File: src/rtl/vga_tile_wr_dma_pkg.sv
// Shared types and helpers for the VGA tile write-address generator.
package vga_tile_wr_dma_pkg;

    typedef enum logic [1:0] {
        ST_IDLE = 2'd0,
        ST_RUN  = 2'd1,
        ST_FULL = 2'd2
    } state_t;

    localparam int DROP_W = 16;

    function automatic int max_i(input int a, input int b);
        return (a > b) ? a : b;
    endfunction

    function automatic int clamp_i(input int v, input int hi);
        return (v > hi) ? hi : v;
    endfunction

    function automatic int clog2_min1(input int v);
        return max_i(1, $clog2(v));
    endfunction

endpackage

File: src/rtl/vga_tile_wr_dma_if.sv
// Pixel-strobe in / frame-buffer write out bundle.
interface vga_tile_wr_dma_if #(
    parameter int AW = 17
);
    import vga_tile_wr_dma_pkg::*;

    logic          we_in;
    logic          done;
    logic [AW-1:0] waddr;
    logic          we_out;

    modport master (
        output we_in,
        output done,
        input  waddr,
        input  we_out
    );

    modport slave (
        input  we_in,
        input  done,
        output waddr,
        output we_out
    );

endinterface

File: src/rtl/vga_tile_wr_dma_base.sv
// Tile index to frame-buffer base address, constant multiplies only.
module vga_tile_base
    import vga_tile_wr_dma_pkg::*;
#(
    parameter int IMG_W   = 256,
    parameter int IMG_H   = 256,
    parameter int TILES_X = 2,
    parameter int TILES_Y = 1,
    localparam int FB_W = IMG_W * TILES_X,
    localparam int NT   = TILES_X * TILES_Y,
    localparam int AW   = $clog2(FB_W * IMG_H * TILES_Y),
    localparam int TW   = clog2_min1(NT)
) (
    input  logic [TW-1:0] idx,
    output logic [AW-1:0] base
);

    localparam logic [AW-1:0] TX   = AW'(TILES_X);
    localparam logic [AW-1:0] XSTP = AW'(IMG_W);
    localparam logic [AW-1:0] YSTP = AW'(IMG_H * FB_W);

    logic [AW-1:0] idx_w;
    logic [AW-1:0] tx;
    logic [AW-1:0] ty;

    assign idx_w = AW'(idx);
    assign tx    = idx_w % TX;
    assign ty    = idx_w / TX;
    assign base  = (tx * XSTP) + (ty * YSTP);

endmodule

File: src/rtl/vga_tile_wr_dma.sv
// Frame-buffer write-address generator: tile select, raster counters, drops.
module vga_tile_wr_dma
    import vga_tile_wr_dma_pkg::*;
#(
    parameter int IMG_W   = 256,
    parameter int IMG_H   = 256,
    parameter int TILES_X = 2,
    parameter int TILES_Y = 1,
    parameter int WRAP    = 0,
    localparam int FB_W = IMG_W * TILES_X,
    localparam int NT   = TILES_X * TILES_Y,
    localparam int AW   = $clog2(FB_W * IMG_H * TILES_Y),
    localparam int TW   = clog2_min1(NT)
) (
    input  logic              clk,
    input  logic              rst_n,
    input  logic              start,
    input  logic              auto_mode,
    input  logic [TW-1:0]     tile_sel,
    vga_tile_wr_dma_if.slave  bus,
    output logic              busy,
    output logic              frame_done,
    output logic [TW-1:0]     cur_tile,
    output logic [DROP_W-1:0] drop_cnt
);

    localparam int CW = clog2_min1(IMG_W);
    localparam int RW = clog2_min1(IMG_H);

    localparam logic [CW-1:0] COL_LAST = CW'(IMG_W - 1);
    localparam logic [RW-1:0] ROW_LAST = RW'(IMG_H - 1);
    localparam logic [AW-1:0] ROW_STEP = AW'(FB_W - IMG_W + 1);
    localparam logic [TW-1:0] PTR_LAST = TW'(NT - 1);

    state_t        state_q;
    state_t        state_d;
    logic [CW-1:0] col_q;
    logic [RW-1:0] row_q;
    logic [AW-1:0] waddr_q;
    logic [AW-1:0] base;
    logic [TW-1:0] ptr_q;
    logic [TW-1:0] sel_c;
    logic [TW-1:0] idx;
    logic          acc;
    logic          col_end;
    logic          last_pix;
    logic          step;
    logic          drop;

    assign sel_c = TW'(clamp_i(int'(tile_sel), NT - 1));
    assign idx   = auto_mode ? ptr_q : sel_c;

    vga_tile_base #(
        .IMG_W   (IMG_W),
        .IMG_H   (IMG_H),
        .TILES_X (TILES_X),
        .TILES_Y (TILES_Y)
    ) u_base (
        .idx  (idx),
        .base (base)
    );

    // A start in the same cycle wins over the pixel strobe.
    assign acc      = bus.we_in & (state_q == ST_RUN) & ~start;
    assign col_end  = (col_q == COL_LAST);
    assign last_pix = acc & col_end & (row_q == ROW_LAST);
    assign step     = acc & ~last_pix;
    assign drop     = bus.we_in & ~acc;

    assign bus.we_out = acc;
    assign bus.waddr  = waddr_q;
    assign busy       = (state_q == ST_RUN);

    always_comb begin
        state_d = state_q;
        unique case (1'b1)
            start:    state_d = ST_RUN;
            last_pix: state_d = ST_FULL;
            default:  ;
        endcase
    end

    always_ff @(posedge clk or negedge rst_n) begin
        if (!rst_n) begin
            state_q <= ST_IDLE;
        end else begin
            state_q <= state_d;
        end
    end

    always_ff @(posedge clk or negedge rst_n) begin
        if (!rst_n) begin
            waddr_q    <= '0;
            col_q      <= '0;
            row_q      <= '0;
            cur_tile   <= '0;
            frame_done <= 1'b0;
        end else begin
            frame_done <= last_pix;
            unique case (1'b1)
                start: begin
                    waddr_q  <= base;
                    col_q    <= '0;
                    row_q    <= '0;
                    cur_tile <= idx;
                end
                step: begin
                    if (col_end) begin
                        col_q   <= '0;
                        row_q   <= row_q + 1'b1;
                        waddr_q <= waddr_q + ROW_STEP;
                    end else begin
                        col_q   <= col_q + 1'b1;
                        waddr_q <= waddr_q + 1'b1;
                    end
                end
                default: ;
            endcase
        end
    end

    // Pointer for the next auto-selected frame; start samples the old value.
    always_ff @(posedge clk or negedge rst_n) begin
        if (!rst_n) begin
            ptr_q <= '0;
        end else if ((NT > 1) && bus.done) begin
            if (ptr_q == PTR_LAST) begin
                ptr_q <= (WRAP != 0) ? '0 : PTR_LAST;
            end else begin
                ptr_q <= ptr_q + 1'b1;
            end
        end
    end

    always_ff @(posedge clk or negedge rst_n) begin
        if (!rst_n) begin
            drop_cnt <= '0;
        end else if (drop && (drop_cnt != '1)) begin
            drop_cnt <= drop_cnt + 1'b1;
        end
    end

endmodule
File: src/flat_wrapper.sv
// flat-port wrapper written by rule: the top's interface ports become plain ports
module vga_tile_wr_dma_flat import vga_tile_wr_dma_pkg::*;
#(
    parameter int IMG_W   = 256,
    parameter int IMG_H   = 256,
    parameter int TILES_X = 2,
    parameter int TILES_Y = 1,
    parameter int WRAP    = 0,
    localparam int FB_W = IMG_W * TILES_X,
    localparam int NT   = TILES_X * TILES_Y,
    localparam int AW   = $clog2(FB_W * IMG_H * TILES_Y),
    localparam int TW   = clog2_min1(NT)
)
  (clk, rst_n, start, auto_mode, tile_sel, busy, frame_done, cur_tile, drop_cnt, bus_we_in, bus_done, bus_waddr, bus_we_out);
  vga_tile_wr_dma_if bus_i ();
  input  logic clk;
  input  logic rst_n;
  input  logic start;
  input  logic auto_mode;
  input  logic [TW-1:0] tile_sel;
  output logic busy;
  output logic frame_done;
  output logic [TW-1:0] cur_tile;
  output logic [DROP_W-1:0] drop_cnt;
  input wire logic [$bits(bus_i.we_in)-1:0] bus_we_in;
  input wire logic [$bits(bus_i.done)-1:0] bus_done;
  output wire logic [$bits(bus_i.waddr)-1:0] bus_waddr;
  output wire logic [$bits(bus_i.we_out)-1:0] bus_we_out;
  assign bus_i.we_in = bus_we_in;
  assign bus_i.done = bus_done;
  assign bus_waddr = bus_i.waddr;
  assign bus_we_out = bus_i.we_out;
  vga_tile_wr_dma #(.IMG_W(IMG_W), .IMG_H(IMG_H), .TILES_X(TILES_X), .TILES_Y(TILES_Y), .WRAP(WRAP)) u_core (.clk(clk), .rst_n(rst_n), .start(start), .auto_mode(auto_mode), .tile_sel(tile_sel), .bus(bus_i), .busy(busy), .frame_done(frame_done), .cur_tile(cur_tile), .drop_cnt(drop_cnt));
endmodule
File: config.mk
export PLATFORM = asap7
export DESIGN_NAME = vga_tile_wr_dma_flat
export DESIGN_NICKNAME = d
export VERILOG_FILES = /design/src/rtl/vga_tile_wr_dma_pkg.sv /design/src/rtl/vga_tile_wr_dma_if.sv /design/src/rtl/vga_tile_wr_dma_base.sv /design/src/rtl/vga_tile_wr_dma.sv /design/src/flat_wrapper.sv
export SDC_FILE = /design/constraint.sdc
export NUM_CORES = 1
export LEC_CHECK = 0
export BUFFER_PORTS_ARGS = -buffer_cell BUFx2_ASAP7_75t_R
export CAP_MARGIN = 20
export CORE_UTILIZATION = 45
export CORNER = BC
export DETAILED_ROUTE_END_ITERATION = 10
export PLACE_DENSITY_LB_ADDON = 0.3
export SETUP_SLACK_MARGIN = 50.0
export SLEW_MARGIN = 20
export SYNTH_ARGS = -nofsm -noshare
export SYNTH_HDL_FRONTEND = slang
export SYNTH_SLANG_ARGS = --single-unit
File: constraint.sdc
# times in ps, capacitances in fF
create_clock -name clk -period 482 [get_ports clk]
set_input_delay 48.2 -clock clk [delete_from_list [all_inputs] [get_ports clk]]
set_output_delay 48.2 -clock clk [all_outputs]
set_load 2 [all_outputs]
==> impl_metrics.toml, run 1 <==
[synthesis]
synth_top_area_cell = "DFFASRHQNx1"
yosys-top-cells-area = "DFFASRHQNx1 (47%), XNOR2x2 (5.5%), INVx1 (4.7%)"
yosys-top-cells-count = "DFFASRHQNx1 (54), INVx1 (47), AND2x2 (20)"
yosys_warnings = 1
synth_area_um2 = 43.6
synth-seq-cells = 54
synthSimpleGateAreaFrac_pct = 25.6
async_reset_ff_share_pct = 100
syn_inst = 295
syn_avg_cell_area_um2 = 0.148
synth-main-ff-cell = "DFFASRHQNx1"
synth-compound-area-share_pct = 12.4
synth_top_area_share_pct = 47.0
synthAdderAreaFrac_pct = 0.469
ys_types = 32
yosysMostFrequentCell = "DFFASRHQNx1"
synth_xor_area_share_pct = 7.36
seq_area_frac_synth_pct = 47.0
synth_comb_area_leader = "simple AND/OR/NAND/NOR gates"

[die]
placementRows = 36
die_area_um2 = 140
die_h_um = 11.8
fp.coreArea_um2 = 95.0
ios = 44
dieWidth_um = 11.8
start_util_pct = 45.9

[critical_path]
crit_type = "register to register"
r2r-start = "u_core.col_q[2]"
startpoint_type = "register"
reg2reg_depth = 8
crit_slowest_cell = "OR4x1"
required_ps = 523
crit_top_cell = "OR4x1"
critPathMaxFanout = 17
reg2reg_slack_ps = 118
crit_chain = "OR5x1 > OR4x1 > FAx1 > INVx1 > OR4x1 > OA211x2 > AO21x1 > AO22x1"
crit_path_start = "u_core.col_q[2]"
cp-end-kind = "register"
worstReg2RegEnd = "u_core.bus.waddr[12]"
crit_end = "u_core.bus.waddr[12]"
worstPathArrival_ps = 405
critPathMaxStageDelay_ps = 67

[global_routing]
gr-usage-all-layers_pct = 6.88
grt.overflow.total = 0
grt_max_degree = 55
grt_pass1_wl_um = 1260
grt_pass1_vias = 2825

[detailed_routing]
wl_m2_um = 299
ant_nets = 0
dr_total_vias = 2984
via_per_inst = 6.47
dr.pass1.iters = 2
routed-wl-m4_um = 69
wire_per_inst_um = 1.68
wl_m3_um = 383
drc_errors = 0
wirelength_um = 773
drtIter0Drc = 57

[cts]
clock_latency_ps = 44
clock_sinks = 54
root_buffer = "BUFx2"
cts_setup_buffers = 0
cts_tree = "built"
clk_path_buf_depth = 2
cts_hold_repair.buffers = 0
cts-resized-gates = 0
clk_pin_slew_worst_paths_ps = 36
htree_levels = 2
cts_made_buffers = 5

[final_layout]
final_layout_size_suffix_gt1_share_pct = 29.0
regArea_um2 = 20.5
multiInputGateArea_um2 = 20.0
final_util_pct = 53.4
fill_cells = 527
area_delta_synth_final_pct = 16.5
fin_nets = 396
n_antenna_cell = 0

[pwr]
power.leakage_nw = 23.3
peakVddDrop_mv = 2.27
power.density_mw_per_mm2 = 6910

[flow_run]
maxCapViolations = 0

[sta]
layout_setup_ws_ps = 118
fin_crit_ps = 364
worst_hold_slack_ps = 9.75
tns_ps = 0
setup-violations-final = 0
rsz0062_at_grt = "false"
drv_slew = 0
skew_ps = 5.36
max_slew_margin_pct = 44.9
tightest_slew_ps = 176
timing_hold_violations_final = 0
period_share_pct = 75.5
clock.fmax_mhz = 2750

[outcome]
status = "completed"

[placement]
dp_slack_ps = 127
gp_congestion = 0.539
dp_hpwl_um = 555
port_buffers = 43

[worst_hold_path]
hp-class = "input port to register"
## flip-flops by register name (all words and copies together), names as in the netlist
register and flops:
u_core.drop_cnt 16, u_core.col_q 8, u_core.frame_done 1, u_core.cur_tile 1
u_core.row_q 8, u_core.state_q 2, u_core.bus.waddr 17, u_core.ptr_q 1
## metal layers
metal  vias up  global-route usage [%]  share of wire [%]
M1        1136                       -                  -
M2        1671                    15.4                 39
M3         152                    14.2                 50
M4          25                    2.50                8.9
M5           0                    1.51                2.7
M6           0                       0                  0
M7           -                       0                  0
## cell families (layout without fill, tap and decap cells)
kind of cell | Yosys count | count (layout)
AND/OR/NAND/NOR | 115 | 115
buffers and inverters | 58 | 99
flip-flops | 54 | 54
AO/OA/AOI/OAI | 46 | 46
XOR/XNOR | 20 | 20
adder cells (fa/ha/maj) | 1 | 1
other | 1 | 54
## cells in the final DEF, fill, tap and decap left out, types with 2 or more instances in the layout
master / instances
BUFx2: 49
AO221x2: 7
AO32x1: 2
OA211x2: 6
AND2x2: 20
OR4x1: 18
AND5x1: 2
AO21x1: 11
XOR2x2: 5
AND3x1: 13
NOR3x1: 6
OR3x1: 17
OR5x1: 9
OAI21x1: 8
OR2x2: 4
OA21x2: 3
INVx1: 47
AOI21x1: 6
NAND2x1: 6
NOR2x1: 18
TIEHIx1: 54
XNOR2x2: 15
DFFASRHQNx1: 54
## critical path: cells and delay by family, from the launching register on
kind	cells	cell delay (ps)
and+or+nand+nor	3	154
AOI/OAI and AO/OA	3	66
adders and majority gates	1	61
DFF	1	60
buffers and inverters	1	17
## metrics by stage
stage	cells	total power [mW]	instance area [um2]
after floorplan	348	0.249	45.9
after global placement	453	0.280	50.2
after detailed placement	453	0.281	50.2
after CTS	461	0.353	50.8
after global routing	461	0.364	50.8
final	461	0.351	50.8
## where the power goes
group          internal [mW]  switching (mW)
Clock                 0.0197          0.0547
Combinational         0.0531          0.0508
Sequential             0.145          0.0282
## worst min path at each step
stage / from / depth (start not counted) / end
floorplan: rst_n / 0 / u_core.bus.waddr[0]
global placement: u_core.ptr_q / 1 / u_core.ptr_q
detailed placement: u_core.ptr_q / 1 / u_core.ptr_q
CTS: bus_done / 3 / u_core.ptr_q
global route: bus_done / 3 / u_core.ptr_q
finish: bus_done / 3 / u_core.ptr_q
## layout make-up
type | count | area share, %
flip-flops and latches | 54 | 40.3
clock inverters | 2 | 0.316
multi-input cells | 182 | 39.4
tie cells | 54 | 4.65
repair buffers | 43 | 6.18
clock buffers | 6 | 0.862
inverters | 48 | 4.17
well taps | 72 | 4.14
No activity file was read; power rests on OpenSTA's default activity.
==> run 2: changes to the inputs <==
--- a/config.mk
+++ b/config.mk
@@ -5,6 +5,7 @@
 export SDC_FILE = /design/constraint.sdc
 export NUM_CORES = 1
 export LEC_CHECK = 0
+export ABC_AREA = 1
 export BUFFER_PORTS_ARGS = -buffer_cell BUFx2_ASAP7_75t_R
 export CAP_MARGIN = 20
 export CORE_UTILIZATION = 45
==> constraint.sdc (replaced) <==
# times in ps, capacitances in fF
create_clock -name clk -period 350 [get_ports clk]
set_input_delay 35 -clock clk [delete_from_list [all_inputs] [get_ports clk]]
set_output_delay 35 -clock clk [all_outputs]
set_load 2 [all_outputs]
==> run 2 against run 1 <==
Against the previous run: via count fell by 3.7%; critical path type unchanged; setup slack got worse by 53 ps; register-to-register slack got worse by 53 ps; cell count rose by 9.3%; clock skew rose by 0.095 ps; critical endpoint is now u_core.bus.waddr[13]; sequential cell count did not move.
==> impl_metrics.toml, run 2 <==
[final_layout]
final_layout_size_suffix_gt1_share_pct = 27.2
layout_common_cells = "DFFASRHQNx1 (54), TIEHIx1 (54), INVx1 (52), BUFx2 (49), NAND2x1 (47)"
multiInputGateArea_um2 = 23.7
n_antenna_cell = 0
largest_reg_flops = 17
fill_cells = 555
area_delta_synth_final_pct = 16.3
final_util_pct = 54.2
regArea_um2 = 20.5
fin_nets = 437

[worst_hold_path]
min_path_cells = 4
hp-class = "input port to register"

[synthesis]
seq_area_frac_synth_pct = 42.8
synth-seq-cells = 54
yosys_warnings = 1
yosys-top-cells-area = "DFFASRHQNx1 (43%), XOR2x2 (9.7%), NAND2x1 (8.6%)"
yosysMostFrequentCell = "DFFASRHQNx1"
syn_inst = 330
synth_area_um2 = 47.8
syn_avg_cell_area_um2 = 0.145
synth_top_area_cell = "DFFASRHQNx1"
synth_top_area_share_pct = 42.8
ys_types = 29
synth-main-ff-cell = "DFFASRHQNx1"
async_reset_ff_share_pct = 100
yosys-top-cells-count = "DFFASRHQNx1 (54), INVx1 (52), NAND2x1 (47)"

[pwr]
seq_power_share_pct = 44.5
peakVddDrop_mv = 2.28
switching_share_pct = 39.3
p_comb_share_pct = 34.5
power.density_mw_per_mm2 = 9850
internal_power_uw = 332
power.leakage_nw = 27.6
pwr-share-clk_pct = 21.0
p_sw_uw = 215

[cts]
cts-resized-gates = 0
clk_path_buf_depth = 2
clk_pin_slew_worst_paths_ps = 38
root_buffer = "BUFx2"
cts_tree = "built"
clock_latency_ps = 44
htree_levels = 2
cts_made_buffers = 5
clock_sinks = 54

[critical_path]
startpoint_type = "register"
crit_slowest_cell = "DFFASRHQNx1"
worstPathArrival_ps = 314
cp-end-kind = "register"
crit_chain = "NOR2x1 > NAND2x1 > NOR2x1 > AND2x2 > INVx1 > FAx1 > AND3x1 > NAND2x1 > NOR2x1 > XOR2x2 > NAND2x1 > OAI21x1"
critPathMaxFanout = 5
crit_type = "register to register"
required_ps = 379
critPathMaxStageDelay_ps = 59
reg2reg_depth = 12

[sta]
tns_ps = 0
tightest_slew_ps = 177
period_share_pct = 81.4
rsz0062_at_grt = "false"
fin_crit_ps = 285
clock.fmax_mhz = 3510
timing_hold_violations_final = 0
setup-violations-final = 0
max_slew_margin_pct = 44.6
skew_ps = 5.45
drv_slew = 0

[global_routing]
grt_pass1_wl_um = 1230
grt.overflow.total = 0
grt_max_degree = 55
gr-usage-all-layers_pct = 6.05
grt_pass1_vias = 2777

[detailed_routing]
routed-wl-m4_um = 55
dr.pass1.iters = 2
wire_per_inst_um = 1.39
wl_m3_um = 340
drtIter0Drc = 46
wl_m2_um = 289
drc_errors = 0
via_per_inst = 5.70
ant_nets = 0
dr_total_vias = 2875
wirelength_um = 701

[die]
ios = 44
die_area_um2 = 151
placementRows = 37
start_util_pct = 46.6
dieWidth_um = 12.3
fp.coreArea_um2 = 102
die_h_um = 12.3

[placement]
gp_congestion = 0.510
dp_hpwl_um = 544
port_buffers = 43

[flow_run]
maxCapViolations = 0

[outcome]
status = "completed"
## run 2: changes by cell type in the layout (fill, tap and decap cells not counted), sizes merged, moves of 9 or more
cell,previous run,this run
AND3,13,4
NOR2,18,35
XOR2,5,29
INV,50,60
OR3,17,0
OR5,9,0
NAND2,6,51
AND2,21,6
XNOR2,15,2
OR4,18,3
OAI21,8,35
## run 2: repair_timing
item,4_1_cts,5_1_grt
endpoints found under the hold margin,1,0
setup endpoints to repair,0,1
hold buffers,1,0
setup buffers,0,1
## run 2: final timing paths
path | startpoint | to | slack, ps
worst max-delay path | u_core.bus.waddr[1] | u_core.bus.waddr[13] | 65
worst min-delay path | bus_done | u_core.ptr_q | 8
worst max register to register | u_core.bus.waddr[1] | u_core.bus.waddr[13] | 65
worst min register to register | u_core.ptr_q | u_core.ptr_q | 38
max in group asynchronous | rst_n | u_core.drop_cnt[2] | 294
min in group asynchronous | rst_n | u_core.bus.waddr[12] | 21
## run 2: area by class of cell
class	instances	area share, %
multi-input cells	209	42.6
repair buffers	47	6.25
tie cells	54	4.25
flip-flops and latches	54	36.8
inverters	58	4.83
clock inverters	2	0.341
clock buffers	6	0.971
well taps	74	3.88
## run 2: power by group through the flow
stage	Sequential [mW]	Combinational, mW	Clock (mW)
floorplan	0.242	0.152	0
global placement	0.249	0.187	0
detailed placement	0.250	0.189	0
CTS	0.244	0.190	0.117
global route	0.247	0.199	0.124
finish	0.243	0.188	0.115
## run 2: stage by stage
stage	area, um2	worst slack [ps]	hold WS [ps]	instances	power [mW]
6_report	55.6	64.9	7.89	504	0.547
3_3_place_gp	54.7	71.7	37.1	494	0.436
4_1_cts	55.5	58.6	6.24	503	0.551
5_1_grt	55.6	53.9	4.83	504	0.569
3_5_place_dp	54.7	66.4	37.4	494	0.438
2_1_floorplan	50.1	81.3	18.1	383	0.394
## run 2: cells by family after synthesis
logic type / after synthesis / share of synthesized area [%]
AOI/OAI and AO/OA: 58 / 13.5
xor gates and xnor gates: 31 / 10.4
adders and majority gates: 1 / 0.427
buffers and inverters: 66 / 7.50
DFF: 54 / 42.8
other: 1 / 0.0915
and+or+nand+nor: 119 / 25.2
## run 2: metal layers
layer / share of wire [%] / track usage [%]
M7: 0 / 0
M6: 0 / 0
M5: 2.1 / 1.46
M4: 7.8 / 2.13
M3: 49 / 12.3
M2: 41 / 13.7
## run 2: critical path: cells and delay by family (launching register included)
| family | cells | cell delay, ps |
|---|---|---|
| compound gates | 1 | 7 |
| xor+xnor | 1 | 26 |
| fa+ha+maj | 1 | 23 |
| buf+inv | 1 | 8 |
| flops | 1 | 59 |
| simple gates | 8 | 144 |
==> run 3: changes to the inputs <==
==> constraint.sdc (replaced) <==
# times in ps, capacitances in fF
create_clock -name clk -period 280 [get_ports clk]
set_input_delay 28 -clock clk [delete_from_list [all_inputs] [get_ports clk]]
set_output_delay 28 -clock clk [all_outputs]
set_load 2 [all_outputs]
==> run 3 against run 2 <==
Against the previous run: first-iteration DRC count up 48%; setup slack worse by 21 ps; fmax increased by 21%; core utilization grew 2.5 points; count of clock-buffer cells in the layout is the same; wire length is 8.3% higher; critical endpoint unchanged; largest power group unchanged.
==> impl_metrics.toml, run 3 (synthesis results as in run 2) <==
[pwr]
power.density_mw_per_mm2 = 11900
p_comb_share_pct = 36.1
peakVddDrop_mv = 3.36
pwr-share-clk_pct = 20.2
switching_share_pct = 39.0
seq_power_share_pct = 43.7
power.leakage_nw = 31.4
internal_power_uw = 420
p_sw_uw = 269
power_uw = 690

[critical_path]
crit_type = "register to register"
crit_path_start = "u_core.bus.waddr[5]"
reg2reg_depth = 11
reg2reg_slack_ps = 44
worstReg2RegEnd = "u_core.bus.waddr[13]"
critPathTopFamily = "simple AND/OR/NAND/NOR gates"
critPathMaxFanout = 4
required_ps = 310
critPathMaxStageDelay_ps = 49
crit_slowest_cell = "DFFASRHQNx1"
crit_top_cell = "NOR2x1"
crit_buf_inv = 1
worstPathArrival_ps = 266
cp-end-kind = "register"
r2r-start = "u_core.bus.waddr[5]"
crit_chain = "OR4x1 > NOR2x1 > AND2x2 > INVx2 > FAx1 > AND3x2 > NAND2x2 > NOR2x1 > XOR2x2 > NAND2x1 > OAI21x1"
startpoint_type = "register"

[detailed_routing]
wl_m3_um = 394
wire_per_inst_um = 1.43
wirelength_um = 759
ant_nets = 0
routed-wl-m4_um = 63
wl_m2_um = 282
drc_errors = 0
via_per_inst = 5.67
drtIter0Drc = 68
dr_total_vias = 3018
dr.pass1.iters = 2

[final_layout]
area_delta_synth_final_pct = 21.7
final_layout_size_suffix_gt1_share_pct = 32.8
layout_common_cells = "DFFASRHQNx1 (54), TIEHIx1 (54), INVx1 (50), BUFx2 (50), NAND2x1 (45)"
final_cell_area_um2 = 58.2
fin_nets = 465
n_antenna_cell = 0
largest_reg_flops = 17

[sta]
skew_ps = 4.56
worst_hold_slack_ps = 7.64
tns_ps = 0
tightest_slew_ps = 182
drv_slew = 0
setup-violations-final = 0
rsz0062_at_grt = "true"
max_slew_margin_pct = 43.1
clock.fmax_mhz = 4230
fin_crit_ps = 236
period_share_pct = 84.4
timing_hold_violations_final = 0

[placement]
dpl_cell_area_um2 = 55.0
gp_congestion = 0.524
port_buffers = 43
dp_hpwl_um = 563

[worst_hold_path]
hp-class = "input port to register"
min_from = "tile_sel"
hold_end = "u_core.cur_tile"
min_path_cells = 4

[global_routing]
grt_pass1_wl_um = 1310
grt_max_degree = 55
grt.overflow.total = 0
gr-usage-all-layers_pct = 6.50
grt_pass1_vias = 2945

[flow_run]
maxCapViolations = 0

[cts]
clk_path_buf_depth = 2
clock_sinks = 54
cts_tree = "built"
clock_latency_ps = 43
root_buffer = "BUFx2"
cts_made_buffers = 5
clk_pin_slew_worst_paths_ps = 36
htree_levels = 2

[die]
placementRows = 37
die_area_um2 = 151
dieWidth_um = 12.3
fp.coreArea_um2 = 102
start_util_pct = 46.6
ios = 44
die_h_um = 12.3

[outcome]
status = "completed"
==> run 3: cell count changes in the layout (fill, tap and decap cells not counted), moves of 2 or more <==
cell and delta:
INVx3 +2, BUFx3 +26, NAND2x2 +3, INVx2 +2
NAND2x1 -2, INVx1 -2
==> run 3: area by class of cell <==
cell class | instances | area [um2]
Clock inverter | 2 | 0.146
Tap cell | 74 | 2.16
Inverter | 58 | 2.71
Clock buffer | 6 | 0.539
Timing Repair Buffer | 74 | 5.82
Fill cell | 588 | 44.3
Tie cell | 54 | 2.36
Multi-Input combinational cell | 210 | 24.0
Sequential cell | 54 | 20.5
==> run 3: metal layers <==
layer  GRT usage (%)  up-vias  share of wire [%]
M1                 -     1207                  -
M2              13.4     1682                 37
M3              14.1      109                 52
M4              2.55       20                8.3
M5              1.57        0                2.4
M6                 0        0                  0
M7                 0        -                  0
==> run 3: worst min-delay path, cell delays in order <==
cell and delay (ps):
BUFx2 10, INVx1 6, AOI21x1 8, AO21x1 13
==> run 3: power by group through the flow <==
stage               logic (mW)  clock network (mW)  registers [mW]
CTS                      0.246               0.142           0.303
global placement         0.237                   0           0.310
global route             0.263               0.150           0.305
finish                   0.249               0.139           0.302
floorplan                0.190                   0           0.303
detailed placement       0.239                   0           0.311
==> run 3: how the worst max path moves through the flow <==
stage                            to  depth (start not counted)
2_1_floorplan  u_core.bus.waddr[14]                         11
3_3_place_gp   u_core.bus.waddr[13]                         11
3_5_place_dp   u_core.bus.waddr[13]                         12
4_1_cts        u_core.bus.waddr[13]                         12
5_1_grt        u_core.bus.waddr[13]                         11
6_report       u_core.bus.waddr[13]                         11
==> run 3: stage by stage <==
step	utilization [%]	std cells	setup WS, ps
2_1_floorplan	-	383	21.9
3_3_place_gp	53.7	497	27.0
3_5_place_dp	53.7	497	22.7
4_1_cts	55.9	522	44.8
5_1_grt	56.8	532	38.4
6_report	56.8	532	43.8
==> run 3: timing repair <==
item	4_1_cts	5_1_grt
hold buffers	2	0
cloned	1	0
hold endpoints to repair	1	0
endpoints found under the setup margin	24	24
pin swaps	5	3
setup buffers	14	10
gates resized for setup	3	0
